Note: the PDK is modified. The flow below ran on IHP SG13G2 with a modified .lib file, in which the cells' delays, pin capacitances and power were randomly rescaled. The results are therefore not those of the original IHP SG13G2. The other PDK files (.lef, .gds, wire RC) are unchanged.

===== src/rtl/store_buffer.sv =====
// In-order store queue feeding the processor store port (S / data_addr_in / data_in).
// Define STORE_BUF_FWD_EN to enable youngest-match load forwarding (ld_hit / ld_data).
module store_buffer #(
  parameter int DEPTH = 4,
  parameter int AW    = 32,
  parameter int DW    = 32
) (
  input  logic                     clk,
  input  logic                     reset,
  input  logic                     in_valid,
  output logic                     in_ready,
  input  logic [AW-1:0]            in_addr,
  input  logic [DW-1:0]            in_data,
  input  logic                     E,
  input  logic                     flush,
  output logic                     S,
  output logic [AW-1:0]            data_addr_in,
  output logic [DW-1:0]            data_in,
  output logic [$clog2(DEPTH):0]   count,
  output logic                     align_err,
  input  logic [AW-1:0]            ld_addr,
  output logic                     ld_hit,
  output logic [DW-1:0]            ld_data
);

  localparam int PW = $clog2(DEPTH);
  localparam int CW = PW + 1;

  logic [AW-1:0] addr_mem [DEPTH];
  logic [DW-1:0] data_mem [DEPTH];
  logic [PW-1:0] wr_ptr;
  logic [PW-1:0] rd_ptr;
  logic          accept;
  logic          misaligned;
  logic          push;
  logic          pop;

  assign in_ready   = (count != CW'(DEPTH)) && !flush;
  assign accept     = in_valid && in_ready;
  assign misaligned = (in_addr[1:0] != 2'b00);
  assign push       = accept && !misaligned;
  assign pop        = (count != '0) && !E && !flush;

  always_ff @(posedge clk) begin
    if (push) begin
      addr_mem[wr_ptr] <= in_addr;
      data_mem[wr_ptr] <= in_data;
    end
  end

  always_ff @(posedge clk or negedge reset) begin
    if (!reset) begin
      wr_ptr       <= '0;
      rd_ptr       <= '0;
      count        <= '0;
      S            <= 1'b0;
      data_addr_in <= '0;
      data_in      <= '0;
    end else if (flush) begin
      wr_ptr <= '0;
      rd_ptr <= '0;
      count  <= '0;
      S      <= 1'b0;
    end else begin
      if (push) begin
        wr_ptr <= wr_ptr + 1'b1;
      end
      if (pop) begin
        rd_ptr       <= rd_ptr + 1'b1;
        data_addr_in <= addr_mem[rd_ptr];
        data_in      <= data_mem[rd_ptr];
        S            <= 1'b1;
      end else begin
        S <= 1'b0;
      end
      case ({push, pop})
        2'b10:   count <= count + 1'b1;
        2'b01:   count <= count - 1'b1;
        default: count <= count;
      endcase
    end
  end

  always_ff @(posedge clk or negedge reset) begin
    if (!reset) begin
      align_err <= 1'b0;
    end else if (accept && misaligned) begin
      align_err <= 1'b1;
    end
  end

`ifdef STORE_BUF_FWD_EN
  logic [PW-1:0] idx;

  // Walk oldest to youngest so the last match found is the youngest entry.
  always_comb begin
    ld_hit  = 1'b0;
    ld_data = '0;
    idx     = '0;
    for (int unsigned i = 0; i < DEPTH; i++) begin
      idx = rd_ptr + PW'(i);
      if ((CW'(i) < count) && (addr_mem[idx] == ld_addr)) begin
        ld_hit  = 1'b1;
        ld_data = data_mem[idx];
      end
    end
  end
`else
  logic unused_ld;

  assign unused_ld = ^ld_addr;
  assign ld_hit    = 1'b0;
  assign ld_data   = '0;
`endif

endmodule


===== config.mk =====
export PLATFORM = ihp-sg13g2
export DESIGN_NAME = store_buffer
export DESIGN_NICKNAME = d
export VERILOG_FILES = /design/src/rtl/store_buffer.sv
export SDC_FILE = /design/constraint.sdc
export NUM_CORES = 1
export LEC_CHECK = 0
export ABC_AREA = 1
export BUFFER_PORTS_ARGS = -buffer_cell sg13g2_buf_2
export CAP_MARGIN = 20
export CORE_UTILIZATION = 53
export CTS_CLUSTER_SIZE = 5
export DETAILED_ROUTE_END_ITERATION = 8
export GPL_TIMING_DRIVEN = 0
export LIB_FILES = /design/modified/sg13g2_stdcell_typ_1p20V_25C.lib
export PLACE_DENSITY = 0.76
export SLEW_MARGIN = 10
export SYNTH_ARGS = -nofsm -noshare
export SYNTH_HDL_FRONTEND = slang
export SYNTH_SLANG_ARGS = --single-unit

===== constraint.sdc =====
create_clock -name clk -period 1.2 [get_ports clk]
set_clock_uncertainty 0.15 [all_clocks]
set_input_delay 0.24 -clock clk [delete_from_list [all_inputs] [get_ports clk]]
set_output_delay 0.24 -clock clk [all_outputs]
set_load 0.1 [all_outputs]

===== ihp-sg13g2_excerpts/config.mk =====
# Excerpt of ihp-sg13g2/config.mk
# A value set with ?= is a default, which the design's own settings replace.
export DONT_USE_CELLS += \
sg13g2_lgcp_1 \
sg13g2_sighold \
sg13g2_slgcp_1 \
sg13g2_dfrbp_2
export MIN_ROUTING_LAYER    ?= Metal2
export MAX_ROUTING_LAYER    ?= Metal5

===== ihp-sg13g2_excerpts/tech.lef =====
# Excerpt of ihp-sg13g2/lef/sg13g2_tech.lef
LAYER Metal1
  TYPE ROUTING ;
  DIRECTION HORIZONTAL ;
  PITCH 0.42 ;
  WIDTH 0.16 ;
END Metal1
LAYER Metal2
  TYPE ROUTING ;
  DIRECTION VERTICAL ;
  PITCH 0.48 ;
  WIDTH 0.20 ;
END Metal2
LAYER Metal3
  TYPE ROUTING ;
  DIRECTION HORIZONTAL ;
  PITCH 0.42 ;
  WIDTH 0.20 ;
END Metal3
LAYER Metal4
  TYPE ROUTING ;
  DIRECTION VERTICAL ;
  PITCH 0.48 ;
  WIDTH 0.20 ;
END Metal4
LAYER Metal5
  TYPE ROUTING ;
  DIRECTION HORIZONTAL ;
  PITCH 0.42 ;
  WIDTH 0.20 ;
END Metal5
# Excerpt of ihp-sg13g2/lef/sg13g2_stdcell.lef
SITE CoreSite
  CLASS CORE ;
  SIZE 0.48 BY 3.78 ;
END CoreSite

===== ihp-sg13g2_excerpts/setRC.tcl =====
# Excerpt of ihp-sg13g2/setRC.tcl
# kohm/um and pF/um, for estimates until the routed wires are extracted.
set_layer_rc -layer Metal2 -resistance 2.53519E-03 -capacitance 1.69121E-04
set_layer_rc -layer Metal3 -resistance 1.54329E-03 -capacitance 1.82832E-04
set_layer_rc -layer Metal4 -resistance 6.31424E-04 -capacitance 1.66454E-04
set_layer_rc -layer Metal5 -resistance 6.84051E-04 -capacitance 8.57431E-05
set_wire_rc -signal -resistance 2.07259E-03 -capacitance 1.73072E-04
set_wire_rc -clock -resistance 2.48603E-03 -capacitance 1.44812E-04

===== ihp-sg13g2_excerpts/modified/cells.lib =====
/* modified .lib: these are not the original PDK's values */
/* Excerpt of the modified library that the flow read. It holds, for a selection of cell families,
   the type with the most total area after synthesis (run 1). Some cells of the worst setup path
   after synthesis (run 1) are included. Delay tables are given for some arcs of that path, cut to
   the rows and columns near its slews and loads. The other tables are samples, cut to their first
   index points. Other cells, attributes and tables are omitted. */
/* /design/modified/sg13g2_stdcell_typ_1p20V_25C.lib (modified) */
library (sg13g2_stdcell_typ_1p20V_25C) {
  delay_model : table_lookup;
  capacitive_load_unit (1,pf);
  leakage_power_unit : "1pW";
  time_unit : "1ns";
  voltage_unit : "1V";
  nom_voltage : 1.2;
  power_lut_template (POWER_7x7ds1) {
    variable_1 : input_transition_time;
    variable_2 : total_output_net_capacitance;
  }
  lu_table_template (TIMING_DELAY_7x7ds1) {
    variable_1 : input_net_transition;
    variable_2 : total_output_net_capacitance;
  }
  power_lut_template (passive_POWER_7x1ds1) {
    variable_1 : input_transition_time;
  }
  cell (sg13g2_a21oi_2) {
    area : 14.5152;
    cell_leakage_power : 249.551;
    pin (Y) {
      direction : "output";
      function : "!((A1*A2)+B1)";
      timing () {
        related_pin : "A1";
        timing_sense : negative_unate;
        timing_type : combinational;
        cell_rise (TIMING_DELAY_7x7ds1) {
          index_1 ("0.0186, 0.0966, 0.174");
          index_2 ("0.001, 0.0468");
          values ( \
            "0.0465312, 0.194587", \
            "0.0733547, 0.229873", \
            "0.0874612, 0.259443" \
          );
        }
      }
      internal_power () {
        related_pin : "B1";
        rise_power (POWER_7x7ds1) {
          index_1 ("0.0186, 0.0966");
          index_2 ("0.001, 0.0468, 0.078");
          values ( \
            "0.00543696, 0.00668777, 0.00658582", \
            "0.00542015, 0.00614675, 0.00608196" \
          );
        }
      }
    }
    pin (A1) {
      direction : "input";
      capacitance : 0.0045923;
    }
    pin (A2) {
      direction : "input";
      capacitance : 0.00480342;
    }
    pin (B1) {
      direction : "input";
      capacitance : 0.00445569;
    }
  }
  cell (sg13g2_and2_1) {
    area : 9.072;
    cell_leakage_power : 144.491;
    pin (X) {
      direction : "output";
      function : "(A*B)";
      timing () {
        related_pin : "A";
        timing_sense : positive_unate;
        timing_type : combinational;
        cell_rise (TIMING_DELAY_7x7ds1) {
          index_1 ("0.0186, 0.0966");
          index_2 ("0.001, 0.0234, 0.039");
          values ( \
            "0.078894, 0.160748, 0.212754", \
            "0.1172, 0.200212, 0.252128" \
          );
        }
      }
    }
    pin (A) {
      direction : "input";
      capacitance : 0.00223745;
    }
    pin (B) {
      direction : "input";
      capacitance : 0.00223179;
    }
  }
  cell (sg13g2_buf_8) {
    area : 23.5872;
    cell_leakage_power : 1066.74;
    pin (X) {
      direction : "output";
      function : "A";
      timing () {
        related_pin : "A";
        timing_sense : positive_unate;
        timing_type : combinational;
        cell_rise (TIMING_DELAY_7x7ds1) {
          index_1 ("0.0186, 0.0966, 0.174");
          index_2 ("0.001, 0.1872");
          values ( \
            "0.039668, 0.0913848", \
            "0.0665117, 0.119063", \
            "0.083976, 0.137922" \
          );
        }
      }
    }
    pin (A) {
      direction : "input";
      capacitance : 0.00573907;
    }
  }
  cell (sg13g2_dfrbpq_1) {
    area : 48.9888;
    cell_leakage_power : 556.462;
    pin (Q) {
      direction : "output";
      function : "IQ";
      timing () {
        related_pin : "CLK";
        timing_sense : non_unate;
        timing_type : rising_edge;
        cell_rise (TIMING_DELAY_7x7ds1) {
          index_1 ("0.0186, 0.0966");
          index_2 ("0.108, 0.18");
          values ( \
            "0.501912, 0.721007", \
            "0.543694, 0.762928" \
          );
        }
      }
    }
    pin (CLK) {
      direction : "input";
      capacitance : 0.00243732;
      internal_power () {
        rise_power (passive_POWER_7x1ds1) {
          index_1 ("0.0186, 0.0966, 0.174");
          values ( \
            "0.0122619, 0.0118332, 0.0118625" \
          );
        }
      }
    }
    pin (D) {
      direction : "input";
      capacitance : 0.00124927;
    }
    pin (RESET_B) {
      direction : "input";
      capacitance : 0.00447626;
    }
    ff (IQ,IQN) {
      clear : "RESET_B'";
      clocked_on : "CLK";
      next_state : "D";
    }
  }
  cell (sg13g2_inv_1) {
    area : 5.4432;
    cell_leakage_power : 52.9227;
    pin (Y) {
      direction : "output";
      function : "!(A)";
      timing () {
        related_pin : "A";
        timing_sense : negative_unate;
        timing_type : combinational;
        cell_rise (TIMING_DELAY_7x7ds1) {
          index_1 ("0.0186, 0.0966");
          index_2 ("0.001, 0.0234");
          values ( \
            "0.0141896, 0.0585789", \
            "0.027485, 0.0878915" \
          );
        }
      }
    }
    pin (A) {
      direction : "input";
      capacitance : 0.00197854;
    }
  }
  cell (sg13g2_mux2_1) {
    area : 18.144;
    cell_leakage_power : 300.534;
    pin (X) {
      direction : "output";
      function : "(!S*A0)+(S*A1)";
      timing () {
        related_pin : "A0";
        timing_sense : positive_unate;
        timing_type : combinational;
        cell_rise (TIMING_DELAY_7x7ds1) {
          index_1 ("0.0186, 0.0966");
          index_2 ("0.001, 0.0234, 0.039");
          values ( \
            "0.0590995, 0.111927, 0.145133", \
            "0.0856657, 0.138743, 0.172021" \
          );
        }
      }
    }
    pin (A0) {
      direction : "input";
      capacitance : 0.00230786;
    }
    pin (A1) {
      direction : "input";
      capacitance : 0.00239423;
    }
    pin (S) {
      direction : "input";
      capacitance : 0.00419176;
    }
  }
  cell (sg13g2_nor2_1) {
    area : 7.2576;
    cell_leakage_power : 129.361;
    pin (Y) {
      direction : "output";
      function : "!(A+B)";
      timing () {
        related_pin : "B";
        timing_sense : negative_unate;
        timing_type : combinational;
        cell_rise (TIMING_DELAY_7x7ds1) {
          index_1 ("0.0186, 0.0966");
          index_2 ("0.0648, 0.108");
          values ( \
            "0.280266, 0.451562", \
            "0.305089, 0.476673" \
          );
        }
      }
      internal_power () {
        related_pin : "B";
        rise_power (POWER_7x7ds1) {
          index_1 ("0.0186, 0.0966, 0.174");
          index_2 ("0.001, 0.0234");
          values ( \
            "0.00313466, 0.00372097", \
            "0.0030176, 0.00336552", \
            "0.00323384, 0.00333448" \
          );
        }
      }
    }
    pin (A) {
      direction : "input";
      capacitance : 0.00255417;
    }
    pin (B) {
      direction : "input";
      capacitance : 0.00245201;
    }
  }
  cell (sg13g2_nor3_2) {
    area : 16.3296;
    pin (Y) {
      direction : "output";
      function : "!(A+B+C)";
      timing () {
        related_pin : "A";
        timing_sense : negative_unate;
        timing_type : combinational;
        cell_fall (TIMING_DELAY_7x7ds1) {
          index_1 ("0.3294, 0.6408");
          index_2 ("0.001, 0.0468");
          values ( \
            "0.0681674, 0.152379", \
            "0.0910786, 0.208915" \
          );
        }
      }
    }
    pin (A) {
      direction : "input";
      capacitance : 0.00483814;
    }
    pin (B) {
      direction : "input";
      capacitance : 0.00483151;
    }
    pin (C) {
      direction : "input";
      capacitance : 0.00468035;
    }
  }
  cell (sg13g2_o21ai_1) {
    area : 9.072;
    cell_leakage_power : 125.374;
    pin (Y) {
      direction : "output";
      function : "!((A1+A2)*B1)";
      timing () {
        related_pin : "A1";
        timing_sense : negative_unate;
        timing_type : combinational;
        cell_rise (TIMING_DELAY_7x7ds1) {
          index_1 ("0.0186, 0.0966");
          index_2 ("0.001, 0.0234, 0.039");
          values ( \
            "0.0608258, 0.203501, 0.301195", \
            "0.086767, 0.232989, 0.330942" \
          );
        }
      }
    }
    pin (A1) {
      direction : "input";
      capacitance : 0.00262981;
    }
    pin (A2) {
      direction : "input";
      capacitance : 0.00260567;
    }
    pin (B1) {
      direction : "input";
      capacitance : 0.00250351;
    }
  }
  cell (sg13g2_or2_1) {
    area : 9.072;
    cell_leakage_power : 105.703;
    pin (X) {
      direction : "output";
      function : "(A+B)";
      timing () {
        related_pin : "A";
        timing_sense : positive_unate;
        timing_type : combinational;
        cell_rise (TIMING_DELAY_7x7ds1) {
          index_1 ("0.0186, 0.0966");
          index_2 ("0.001, 0.0234");
          values ( \
            "0.040584, 0.0880855", \
            "0.0673419, 0.11522" \
          );
        }
      }
    }
    pin (A) {
      direction : "input";
      capacitance : 0.00182687;
    }
    pin (B) {
      direction : "input";
      capacitance : 0.00169987;
    }
  }
  cell (sg13g2_tiehi) {
    area : 7.2576;
    cell_leakage_power : 87.6798;
    pin (L_HI) {
      direction : "output";
      function : "1";
    }
  }
}

# results with the modified .lib
Cells and area after synthesis (run 1), for the excerpt's cell types.
Cells by type: dfrbpq_1 (count 329, area of all instances 16117.3 µm²); nor2_1 (count 523, area of all instances 3795.7 µm²); a21oi_2 (count 172, area of all instances 2496.6 µm²); inv_1 (count 227, area of all instances 1235.6 µm²); buf_8 (count 40, area of all instances 943.5 µm²); nor3_2 (count 5, area of all instances 81.6 µm²); mux2_1 (count 2, area of all instances 36.3 µm²); and2_1 (count 1, area of all instances 9.1 µm²); o21ai_1 (count 1, area of all instances 9.1 µm²); or2_1 (count 1, area of all instances 9.1 µm²); tiehi (count 1, area of all instances 7.3 µm²); types not in the excerpt (11) (count 505, area of all instances 5007.7 µm²); all cells (count 1807, area of all instances 29748.9 µm²).

Cell delays on the worst setup path before layout (run 1). Ideal clock, no wire load.

Path type: register -> output. Clock arrival at the launching flip-flop: 0.0000 ns.

Arc by arc: dfrbpq_1 (timing arc CLK->Q, edges rise->rise, input transition 0.0000 ns, fanout 5, output load 0.1119 pF, arc delay 0.5037 ns, output arrival 0.5037 ns); nor3_2 (timing arc A->Y, edges rise->fall, input transition 0.5036 ns, fanout 3, output load 0.0092 pF, arc delay 0.0995 ns, output arrival 0.6032 ns); nor2_1 (timing arc B->Y, edges fall->rise, input transition 0.0730 ns, fanout 1, output load 0.1000 pF, arc delay 0.4373 ns, output arrival 1.0405 ns).

Arrival: 1.0405 ns. Required time: 0.8100 ns. Setup slack: -0.2305 ns.

# results with the modified .lib
==> results.md, run 1 <==
- The flow ran to the end, but the final reports show violations.
- The checks that failed: max-fanout violations.
- Global routing used between 10 and 15% of the available tracks across all layers.
- The number of antenna violations at the first check in global routing is 0.
- The most used flip-flop cell after synthesis is sg13g2_dfrbpq_1.
- The synthesized netlist devotes between 10% and 20% of its cell area to compound gates.
- The most repeated cell in the gate-level netlist after synthesis is sg13g2_nor2_1.
- Fill cells in the final layout number approximately 2300.
- The power density over cell area is approximately 1300 nW/µm².
- Summing all placed instances gives a cell area of around 34000 µm².
- The Metal3 wire length is roughly 30000 µm.
- The worst hold path belongs to the class input pin to flip-flop.
- The proportion of synthesized area in mux cells is less than 1%.
- The largest area contributor in the synthesized netlist is sg13g2_dfrbpq_1.
- By startpoint and endpoint, the worst setup path is classified as flip-flop to flip-flop.
- The worst max-slew margin expressed relative to the limit is between 90% and 100%.
- The core region area is 55500 µm².
- The via total after detailed routing is 14100.
- The amount of wire on Metal4 after detailed routing is about 3400 µm.
- The number of endpoints with negative hold slack in the final report came to 0.
- For the pin with the worst max-slew slack, the measured transition is about 0.2 ns.
- In the final design database the tool counted between 2000 and 3000 nets.
- After the flow finishes, the layout carries non-filler instances totaling ~2500.
- The worst hold path terminates at addr_mem[1][28]$_DFFE_PP_.
- The max-cap check violation count is 0.
- The tapcell count is 0.
- The via count of the first global-routing pass is 14200.
- The worst endpoint required time is about 1.1 ns.
- The depth of the most critical reg-to-reg path is 10.
- The share of the clock period used by the worst path after layout is between 90 and 100%.
- The largest family of logic cells by synthesized area is compound AO/OA/AOI/OAI gates.
- The static leakage is 1.91 µW.
- In the post-synthesis netlist, the biggest area contributors are sg13g2_dfrbpq_1 54%, sg13g2_nor2_1 13%, sg13g2_a21oi_2 8.4%, sg13g2_a21oi_1 8.3%, sg13g2_inv_1 4.2%.
- Setup repair after global routing could not meet its margin everywhere.
- The highest layer touched by signal routing is Metal5.
- The total overflow left after global routing is 0.
- The TritonCTS clock tree is done.
- The share of the Yosys chip area taken by registers is between 50% and 60%.
- The setup slack on the worst flop-to-flop path is roughly 0.027 ns.
- The highest attainable clock frequency is 853 MHz.
- The per-cell via count in the routed design is between 5 and 6.
- After floorplanning, the core was divided into 62 placement rows.
- The worst-case vdd ir drop is 20.7 mV.
- In this run the remaining antenna-violating nets after routing total 0.
- After synthesis the netlist holds a flip-flop and latch count of approximately 330.
- The number of violations reported at the end of detailed-routing iteration 0 is roughly 870.
- At the worst endpoint, the arrival time is about 1.1 ns.
- The post-synthesis instance total is between 1500 and 2000.
- For this configuration, the core starts out at a cell density of between 50% and 60%.
- The H-tree was split into 4 levels.
- Prior to clock tree synthesis, the placed netlist has a worst setup slack of -0.835 ns.
- The later-pin clock latency in the skew report is 0.22 ns.
- The kind of start point of the critical path is a flip-flop.
- The largest net degree at the start of global routing is 17.
- The area share of the largest cell type after synthesis is a little over half.
- CTS saw roughly 330 sinks.
- Compared with the post-synthesis result, the final layout area differs by 36.5%.
- For this run, the number of Yosys warnings is 1.
- The floorplan die height is between 200 and 300 µm.
- In this run the cell area of the synthesized design comes to between 20000 and 30000 µm².
- The nature of the critical path endpoint is a flip-flop.
- The mean instance size in the synthesized netlist is 16.5 µm².
- The finished cells cover ~41000 µm².
- The sequential cell area in the final layout is around 16000 µm².
- The post-synthesis xor/xnor area fraction is 0%.
- The buffer type at the clock tree root is sg13g2_buf_8.
- The total die area is 73900 µm².
- After Yosys synthesis, and, or, nand and nor cells account for about 16% of the synthesized area.
- The final layout contains routed wiring with a total length of between 70000 and 80000 µm.
- Measured along the x axis, the die boundary spans about 270 µm.
- The placed wire-length estimate after detailed placement is approximately 52000 µm.
- The number of max-fanout violations in the final report is 1.
- For this block, wires on Metal2 add up to around 38000 µm.
- Hold timing on the final database bottoms out at a slack of about 0.025 ns.
- The final weighted congestion of routability-driven global placement is 0.492.
- The post-synthesis cell type count is 22.
- 204 I/O pins were placed.
- Counting instances, the worst hold path has a depth of 3.
- Along the worst path, the maximum fanout reaches 8.
- The number of buffers added on ports is between 100 and 150.
- Overall power consumption after layout is estimated at roughly 55000 µW.
- In this run the most critical hold path is launched from in_addr[28].
- The time the final worst path needs with I/O delays and setup is about 1.2 ns.
- The worst path meets setup with between 0.02 and 0.03 ns of slack.
- The routed wire length per instance is about 28 µm.
- Of the cells placed in the final design, the portion with a size suffix greater than 1 is around 27%.
- Counting instances in the post-synthesis netlist gives the leading cell types as 523 x sg13g2_nor2_1, 329 x sg13g2_dfrbpq_1, 273 x sg13g2_a21oi_1, 227 x sg13g2_inv_1, 172 x sg13g2_a21oi_2.
- Setup violations remaining at the end of the flow were counted as 0.
- The number of antenna diodes in the final layout is 0.
- After detailed routing, the number of remaining DRC violations is 0.
- The buffer levels on the longest clock path is 3.
- The final-report max-slew violation count is 0.
- The clock transition at the register clock pins on the worst setup and hold paths after CTS is about 0.01 ns.
- Counting tap cells, the placed design contains a total of ~2400 instances.
- The endpoint identified for the worst register-to-register timing path is data_addr_in[17]$_DFFE_PN0P_.
- The detailed-router iteration count before antenna repair is 5.
- The number of buffers created by CTS is slightly above 80.
- In this run the critical register-to-register path is launched from rd_ptr[0]$_DFFE_PN0P_.
- The multi-input gate area in the final layout is 9940 µm².
- The first global-routing pass estimated ~110000 µm of wire.
==> cell families (layout without fill, tap and decap cells) <==
family          Yosys count  count (layout)
compound gates          446             446
simple gates            610             610
mux                       2               2
buf+inv                 418             845
flops                   329             329
other cells               2             289
==> worst max path at each step <==
stage	startpoint	to	slack, ns	depth (start not counted)
after global placement	reset	data_addr_in[7]$_DFFE_PN0P_	-0.18	1
after CTS	rd_ptr[1]$_DFFE_PN0P_	data_addr_in[21]$_DFFE_PN0P_	-0.004	10
after detailed placement	flush	addr_mem[1][20]$_DFFE_PP_	-0.84	13
final	rd_ptr[0]$_DFFE_PN0P_	data_addr_in[17]$_DFFE_PN0P_	0.03	10
after global routing	count[2]$_DFFE_PN0P_	addr_mem[2][25]$_DFFE_PP_	-0.01	11
after floorplan	count[0]$_DFFE_PN0P_	addr_mem[1][10]$_DFFE_PP_	0.04	9
==> cell usage in the layout (no fill, tap or decap) <==
cell | netlist | layout
sg13g2_and2_1 | 1 | 1
sg13g2_nor3_2 | 5 | 18
sg13g2_inv_4 | 1 | 1
sg13g2_tiehi | 1 | 256
sg13g2_nor3_1 | 71 | 58
sg13g2_buf_16 | 17 | 124
sg13g2_mux2_2 | 0 | 1
sg13g2_dlygate4sd3_1 | 0 | 49
sg13g2_or2_1 | 1 | 1
sg13g2_tielo | 1 | 33
sg13g2_nor2b_1 | 6 | 6
sg13g2_o21ai_1 | 1 | 1
sg13g2_dfrbpq_1 | 329 | 326
sg13g2_inv_2 | 42 | 42
sg13g2_a21oi_1 | 273 | 239
sg13g2_nor2_2 | 2 | 3
sg13g2_inv_1 | 227 | 227
sg13g2_a21oi_2 | 172 | 206
sg13g2_buf_1 | 72 | 108
sg13g2_nor2_1 | 523 | 522
sg13g2_dfrbpq_2 | 0 | 3
sg13g2_buf_2 | 19 | 204
sg13g2_buf_4 | 0 | 33
sg13g2_nor4_2 | 1 | 1
sg13g2_buf_8 | 40 | 57
sg13g2_mux2_1 | 2 | 1
==> sequential cells by signal, summed over array words and instances (netlist names) <==
signal        count
addr_mem        128
data_mem        128
data_addr_in     32
data_in          32
count             3
rd_ptr            2
wr_ptr            2
S                 1
align_err         1
==> through the flow <==
step | TNS (ns) | util [%]
finish | 0 | 73.2
global route | -0.0477 | 73.2
CTS | -0.00734 | 72.0
detailed placement | -172.06 | 61.3
global placement | -10.06 | 59.7
floorplan | 0 | -
==> per-layer routing <==
| layer | vias to the layer above | global-route usage (%) |
|---|---|---|
| Metal1 | 7061 | - |
| Metal5 | - | 0 |
| Metal2 | 6561 | 31.6 |
| Metal4 | 10 | 0.458 |
| Metal3 | 443 | 19.5 |
==> area by class of cell <==
class	instances	share of cell area [%]
Clock buffer	101	10.9
Buffer	148	6.04
Inverter	270	3.82
Multi-Input combinational cell	1058	24.5
Tie cell	289	5.17
Timing Repair Buffer	326	9.90
Sequential cell	329	39.7
==> report_power, final <==
group / total [µW] / internal [µW] / switching [µW]
Sequential: 19700 / 19200 / 522
Combinational: 11300 / 4160 / 7120
Clock: 23600 / 20000 / 3580
Total: 54500 / 43300 / 11200
==> timing repair <==
item / CTS / global route
pin swaps: 3 / 22
resized for setup: 163 / 89
cloned: 0 / 0
hold endpoints to repair: 48 / 1
setup buffers: 5 / 11
hold buffers: 48 / 1
endpoints found under the setup margin: 322 / 256
==> worst max-delay path, stage by stage, from the launching register on <==
cell	delay [ns]
sg13g2_dfrbpq_1	0.18
sg13g2_buf_2	0.07
sg13g2_inv_1	0.04
sg13g2_buf_2	0.08
sg13g2_buf_4	0.09
sg13g2_buf_1	0.08
sg13g2_buf_4	0.09
sg13g2_nor2_1	0.03
sg13g2_nor3_1	0.10
sg13g2_a21oi_2	0.06
sg13g2_a21oi_2	0.08
Power figures use the tool's default switching activity.
==> run 2, diff against run 1 <==
--- a/config.mk
+++ b/config.mk
@@ -8,12 +8,12 @@
 export ABC_AREA = 1
 export BUFFER_PORTS_ARGS = -buffer_cell sg13g2_buf_2
 export CAP_MARGIN = 20
-export CORE_UTILIZATION = 53
+export CORE_UTILIZATION = 25
 export CTS_CLUSTER_SIZE = 5
 export DETAILED_ROUTE_END_ITERATION = 8
 export GPL_TIMING_DRIVEN = 0
 export LIB_FILES = /design/modified/sg13g2_stdcell_typ_1p20V_25C.lib
-export PLACE_DENSITY = 0.76
+export MAX_ROUTING_LAYER = Metal4
 export SLEW_MARGIN = 10
 export SYNTH_ARGS = -nofsm -noshare
 export SYNTH_HDL_FRONTEND = slang
# results with the modified .lib
==> run 2 against run 1 <==
Net effect:
- the flow still finishes with violations (max-fanout violations)
- register-to-register slack improved by 0.02 ns
- critical endpoint is now data_addr_in[25]$_DFFE_PN0P_
- highest routed layer is now Metal4
- total power up 0.70%
- largest cell class unchanged
- non-clock buffer count down 36
- design area decreased by 1.5%
- worst setup slack improved by 0.020 ns
- hold slack better by 0.026 ns
==> results.md, run 2 (same netlist as run 1, synthesis figures left out) <==
- Leaving out fill and tap cells, the most frequent cells in the layout are 522 x sg13g2_nor2_1, 326 x sg13g2_dfrbpq_1, 256 x sg13g2_tiehi.
- The site row count is 90.
- Once layout is complete, the utilization of the core stands at 34.1%.
- In the routed design, unresolved DRC markers number 0.
- The via count of the first global-routing pass is about 14000.
- The number of buffers added on ports is between 100 and 150.
- The worst setup path is of the flip-flop to flip-flop kind.
- The via total after detailed routing is between 10000 and 15000.
- The worst min-delay path class is input pin to flip-flop.
- Static timing analysis puts the maximum clock frequency at 867 MHz.
- Entering global routing, the biggest net connects 17 pins.
- For this run, the total global-route usage over all layers was measured as a little under a tenth.
- The per-cell via count in the routed design is about 5.3.
- The aggregate routed wire length is between 70000 and 80000 µm.
- The global-route wire length before repair is between 100000 and 150000 µm.
- Dividing the detail-routed wire length by the instance count gives between 30 and 40 µm.
- The count of nets left with antenna violations once routing finished came out at 0.
- The worst endpoint required time is between 1 and 1.5 ns.
- The smallest hold slack is 0.0507 ns.
- The horizontal die dimension is about 380 µm.
- The number of buffers created by CTS is 83.
- The nature of the critical path endpoint is a flip-flop.
- The total clock sinks is about 330.
- The slew of the pin with the lowest slew margin is ~0.21 ns.
- The max-cap check violation count is 0.
- The number of endpoints with negative hold slack in the final report is 0.
- The worst-case vdd ir drop is 18.4 mV.
- The worst slack after detailed placement is -0.935 ns.
- STA puts the critical path data arrival time at around 1.1 ns.
- TritonCTS built the clock tree.
- The tapcell count is 0.
- After the first detailed-routing iteration, the DRC count stood at 680.
- The largest registers in the layout are addr_mem x128, data_mem x128.
- In the final layout, the share of cells above drive strength 1 is ~28%.
- The number of antenna violations at the first check in global routing is 0.
- Counting the fill cells in the layout gives 7485.
- After floorplanning, the core was sized to cover roughly 120000 µm².
- Before antenna repair, the detailed router went through 4 iterations.
- The slowest stage of the critical path belongs to the cell sg13g2_dfrbpq_1.
- The final-report setup violation count is 0.
- The worst setup path is launched from a flip-flop.
- The time the final worst path needs with I/O delays and setup is around 1.2 ns.
- The total grt overflow is 0.
- The final weighted congestion of routability-driven global placement is slightly below 0.6.
- The multi-input gate area in the final layout is 10000 µm².
- Wire segments on Metal3 add up to between 30000 and 40000 µm in the final route.
- 0 antenna diodes ended up in the layout.
- The share of the clock period used by the worst path after layout is 96.1%.
- The amount of wire on Metal4 after detailed routing is ~1700 µm.
- The delay of the slowest cell on the worst path is around 0.18 ns.
- The checks that failed: max-fanout violations.
- The placed wire-length estimate after detailed placement is between 50000 and 60000 µm.
- The analysis attributes to cell leakage a power of roughly 7.7 µW.
- Leaving out fill and tap cells, the most frequent cell in the layout is sg13g2_nor2_1.
- The layout-stage area growth over the synthesis result is 34.4%.
- The wire length the detailed router placed on Metal2 is roughly 40000 µm.
- Registers take about 16000 µm².
- The floorplan die height is between 300 and 400 µm.
- The final worst-path setup slack is ~0.047 ns.
- The number of H-tree branching levels is 4.
- For this design the ratio of total power to cell area is around 1400 nW/µm².
- The later-pin clock latency in the skew report is 0.19 ns.
- The worst-path maximum fanout is 8.
- The number of max-fanout violations in the final report is 1.
- The worst max-slew margin expressed relative to the limit is between 90% and 100%.
- After clock tree synthesis, the clock-pin slew on the worst setup and hold paths is roughly 0.01 ns.
- The run finished, with violations left.
- The critical path goes through buf_4 -> buf_16 -> inv_1 -> buf_2 -> buf_8 -> buf_2 -> buf_8 -> nor3_2 -> a21oi_2 -> a21oi_2.
- The total die area is 144000 µm².
- The top-level I/O count is approximately 200.
- The buffer type at the clock tree root is sg13g2_buf_16.
- For this configuration, the core starts out at a cell density of about a quarter.
- The final-report max-slew violation count came to 0.
- After the last flow step, the layout net total stands at 2570.
- No sink is reached through more buffers than the 3 on the longest clock path.
==> run 2: power by group <==
group          switching (µW)  internal, µW  total (µW)
clock network            3630         20100       23800
registers                 494         19200       19700
logic                    7320          4180       11500
total                   11400         43500       54900
==> run 2: final timing paths <==
path	startpoint	endpoint	slack, ns	depth (start not counted)
worst max register to register	rd_ptr[1]$_DFFE_PN0P_	data_addr_in[25]$_DFFE_PN0P_	0.05	10
worst min-delay path	in_data[8]	data_mem[1][8]$_DFFE_PP_	0.05	3
worst min register to register	addr_mem[1][1]$_DFFE_PP_	addr_mem[1][1]$_DFFE_PP_	0.11	2
max in group asynchronous	reset	data_in[20]$_DFFE_PN0P_	0.15	5
min in group asynchronous	reset	data_in[11]$_DFFE_PN0P_	0.37	3
worst max-delay path	rd_ptr[1]$_DFFE_PN0P_	data_addr_in[25]$_DFFE_PN0P_	0.05	10
==> run 2: metrics by stage <==
stage          cells  setup TNS [ns]  power [µW]  cell area (µm²)
3_3_place_gp    2231          -18.79       29700            33100
6_report        2485               0       54900            40000
3_5_place_dp    2357         -188.61       30300            34000
2_1_floorplan   2094               0       26800            31800
4_1_cts         2466               0       54600            39300
5_1_grt         2485         -0.0706       56500            40000
==> run 2: worst max-delay path: cells and delay by family, from the launching register on <==
kind	cells	cell delay (ns)
buffers and inverters	7	0.42
AOI/OAI and AO/OA	2	0.24
DFF	1	0.18
and+or+nand+nor	1	0.03
==> run 2: layer usage <==
layer | global-route usage [%] | share of wire (%)
Metal3 | 11.5 | 45
Metal2 | 16.3 | 52
Metal4 | 0.154 | 2.2
Metal5 | - | 0
==> run 2: final cells by class <==
cell class,instances,area share [%]
Sequential cell,329,40.3
Multi-Input combinational cell,1058,25.1
Clock buffer,101,11.1
Timing Repair Buffer,290,8.20
Buffer,148,6.18
Tie cell,289,5.25
Inverter,270,3.89
==> run 2: repair_timing <==
| action | CTS | global route |
|---|---|---|
| setup buffers | 7 | 19 |
| endpoints found under the setup margin | 314 | 259 |
| hold endpoints to repair | 1 | 1 |
| pin swaps | 6 | 23 |
| gates resized for setup | 167 | 98 |
| hold buffers | 1 | 1 |
==> run 3, diff against run 2 <==
--- a/config.mk
+++ b/config.mk
@@ -8,6 +8,7 @@
 export ABC_AREA = 1
 export BUFFER_PORTS_ARGS = -buffer_cell sg13g2_buf_2
 export CAP_MARGIN = 20
+export CORE_MARGIN = 20
 export CORE_UTILIZATION = 25
 export CTS_CLUSTER_SIZE = 5
 export DETAILED_ROUTE_END_ITERATION = 8
# results with the modified .lib
==> run 3 against run 2 <==
Net effect:
- the flow still finishes with violations (max-fanout violations)
- clock power barely moved
- total power barely moved
- cell count fell by 0.72%
- first-iteration DRC count fell by 29%
- largest power group unchanged
==> results.md, run 3 (same netlist as run 1, synthesis figures left out) <==
- Port buffering added about 140 buffers.
- At the end of the flow the core is filled with cells to around a third.
- The checks that failed: max-fanout violations.
- The floorplan step set the die width to ~380 µm.
- The floorplan has 90 rows.
- The later-pin clock latency in the skew report is 0.19 ns.
- Before CTS, the worst setup slack after placement is -0.907 ns.
- For this configuration, the core starts out at a cell density of 25.4%.
- The number of antenna violations at the first check in global routing was 0.
- The floorplan die height is 385 µm.
- The area of all placed cells without fillers is roughly 40000 µm².
- The total clock sinks is ~330.
- The congestion estimate from routability-driven global placement came to about 0.61.
- During I/O placement, the number of pins put on the boundary was around 200.
- Once detailed placement completed, the half-perimeter wirelength came to approximately 59000 µm.
- The time the final worst path needs with I/O delays and setup is 1.15 ns.
- The total grt overflow is 0.
- The final-report setup violation count is 0.
- TritonCTS built the clock tree.
- The number of placed instances, taps included is 2355.
- The aggregate routed wire length is 76800 µm.
- The via count of the first global-routing pass is between 10000 and 15000.
- The worst-case IR drop observed on VDD is slightly above 30 mV.
- The analysis attributes to cell leakage a power of ~7.7 µW.
- The number of diodes is 0.
- After detailed routing, the number of remaining DRC violations is 0.
- The total global routing track utilization is 9.13%.
- For this run, the slowest stage of the critical path takes between 0.15 and 0.2 ns.
- The clock passes through at most 3 buffers.
- The worst setup path is launched from a flip-flop.
- The global-route Metal2 utilization is ~16%.
- In this run the worst hold path is classified as input pin to flip-flop.
- The number of H-tree branching levels is 4.
- The data arrival time at the worst-slack endpoint is about 1.1 ns.
- The via total after detailed routing is approximately 13000.
- The most congested layer reported by global routing is Metal2.
- The run finished, with violations left.
- The detailed-router iteration count before antenna repair is 4.
- The buffer type at the clock tree root is sg13g2_buf_16.
- Hold repair after CTS inserted 0 buffers.
- The final-report max-slew violation count is 0.
- Of all nets on the critical path, the largest fanout is 8.
- The total die area is roughly 150000 µm².
- The floorplan step defined a core boundary enclosing approximately 120000 µm².
- The clock transition at the register clock pins on the worst setup and hold paths after CTS is 0.01 ns.
- The layout-stage area growth over the synthesis result is 34.1%.
- The share of the clock period used by the worst path after layout is 95.8%.
- Once routing completed, OpenROAD measured the worst setup slack at about 0.05 ns.
- Walking the worst path, the cells encountered are buf_2 -> buf_8 -> buf_1 -> buf_1 -> a21oi_1 -> a21oi_2 -> a21oi_1.
- Entering global routing, the biggest net connects 17 pins.
- The first global-routing pass estimated between 100000 and 150000 µm of wire.
- For this run, global-route usage on Metal3 was measured as 11.2%.
- The power density over cell area is ~1400 nW/µm².
- In this run the cell area measured after placement is between 30000 and 40000 µm².
- In the global route stage, Metal4 resource usage came out at 0.164%.
- The worst endpoint required time is ~1.1 ns.
- The highest attainable clock frequency is just under 900 MHz.
- The setup path with the least slack is of type flip-flop to flip-flop.
- The max-cap check violation count is 0.
- The detailed router finished its first iteration with about 480 violations.
- The routed wire length per instance is 31.1 µm.
- On the critical path, the stage with the largest delay is an instance of sg13g2_dfrbpq_1.
- The number of buffers created by CTS is 83.
- In the final layout, the registers with the most flip-flops are addr_mem x128, data_mem x128.
- The library cells used most frequently in the layout, excluding fill and tap cells, are 521 x sg13g2_nor2_1, 326 x sg13g2_dfrbpq_1, 256 x sg13g2_tiehi.
- The tapcell count is 0.
- The share of post-route cells with drive strength above 1 is 28.6%.
- Setup repair after global routing could not meet its margin everywhere.
- The worst pin sits at a relative slew slack of about nine tenths.
- The most common library cell in the layout ignoring fill and taps is sg13g2_nor2_1.
- The final cell count without fillers is approximately 2500.
- The per-cell via count in the routed design is approximately 5.3.
- The number of max-fanout violations in the final report is 1.
- In this run the remaining antenna-violating nets after routing total 0.
- The slew of the pin with the lowest slew margin is approximately 0.24 ns.
- After the last flow step, the layout net total stands at approximately 2500.
- The number of endpoints with negative hold slack in the final report is 0.
- STA classifies the critical path endpoint as a flip-flop.
==> run 3: cell count changes in the layout (fill, tap and decap cells not counted), sizes merged <==
| cell | change |
|---|---|
| dlygate4sd3 | -2 |
| buf | -16 |
==> run 3: layout make-up <==
class,instances,area [µm²]
Fill cell,7470,77400
Sequential cell,329,16100
Multi-Input combinational cell,1058,10000
Clock buffer,104,4460
Timing Repair Buffer,269,3190
Buffer,148,2460
Tie cell,289,2100
Inverter,270,1550
==> run 3: through the flow <==
| stage | power (µW) | hold WS, ns | setup TNS [ns] |
|---|---|---|---|
| 6_report | 54900 | 0.0524 | 0 |
| 5_1_grt | 56400 | 0.0163 | -0.00399 |
| 4_1_cts | 54500 | 0.00236 | 0 |
| 3_5_place_dp | 30300 | 0.103 | -187.13 |
| 3_3_place_gp | 29700 | 0.0983 | -15.78 |
| 2_1_floorplan | 26800 | 0.0911 | 0 |
==> run 3: power by group <==
group	switching [µW]	internal (µW)	total (µW)
Clock	3680	20200	23900
Sequential	485	19200	19600
Combinational	7280	4110	11400
Total	11400	43500	54900
==> run 3: what timing repair did <==
action / 4_1_cts / 5_1_grt
gates resized for setup: 143 / 127
setup endpoints to repair: 314 / 271
pin swaps: 4 / 21
setup buffers: 4 / 4
==> run 3: layer usage <==
layer / up-vias / wire, µm
Metal1: 6970 / -
Metal2: 5979 / 39700
Metal3: 231 / 35100
Metal4: 0 / 1900
Metal5: - / 0
==> run 3: path summary, 6_finish.rpt <==
| path | from | cells after the start | slack, ns | end |
|---|---|---|---|---|
| hold reg to reg | addr_mem[1][1]$_DFFE_PP_ | 2 | 0.11 | addr_mem[1][1]$_DFFE_PP_ |
| hold / removal | in_data[31] | 3 | 0.05 | data_mem[1][31]$_DFFE_PP_ |
| setup reg to reg | rd_ptr[1]$_DFFE_PN0P_ | 7 | 0.05 | data_addr_in[26]$_DFFE_PN0P_ |
| min in group asynchronous | reset | 2 | 0.31 | data_in[24]$_DFFE_PN0P_ |
| max in group asynchronous | reset | 4 | 0.11 | align_err$_DFFE_PN0P_ |
| setup / recovery | rd_ptr[1]$_DFFE_PN0P_ | 7 | 0.05 | data_addr_in[26]$_DFFE_PN0P_ |
==> run 3: worst max-delay path: cells and delay by family (launching register included) <==
kind            cells  cell delay [ns]
compound gates      3             0.28
buf+inv             4             0.38
flops               1             0.18
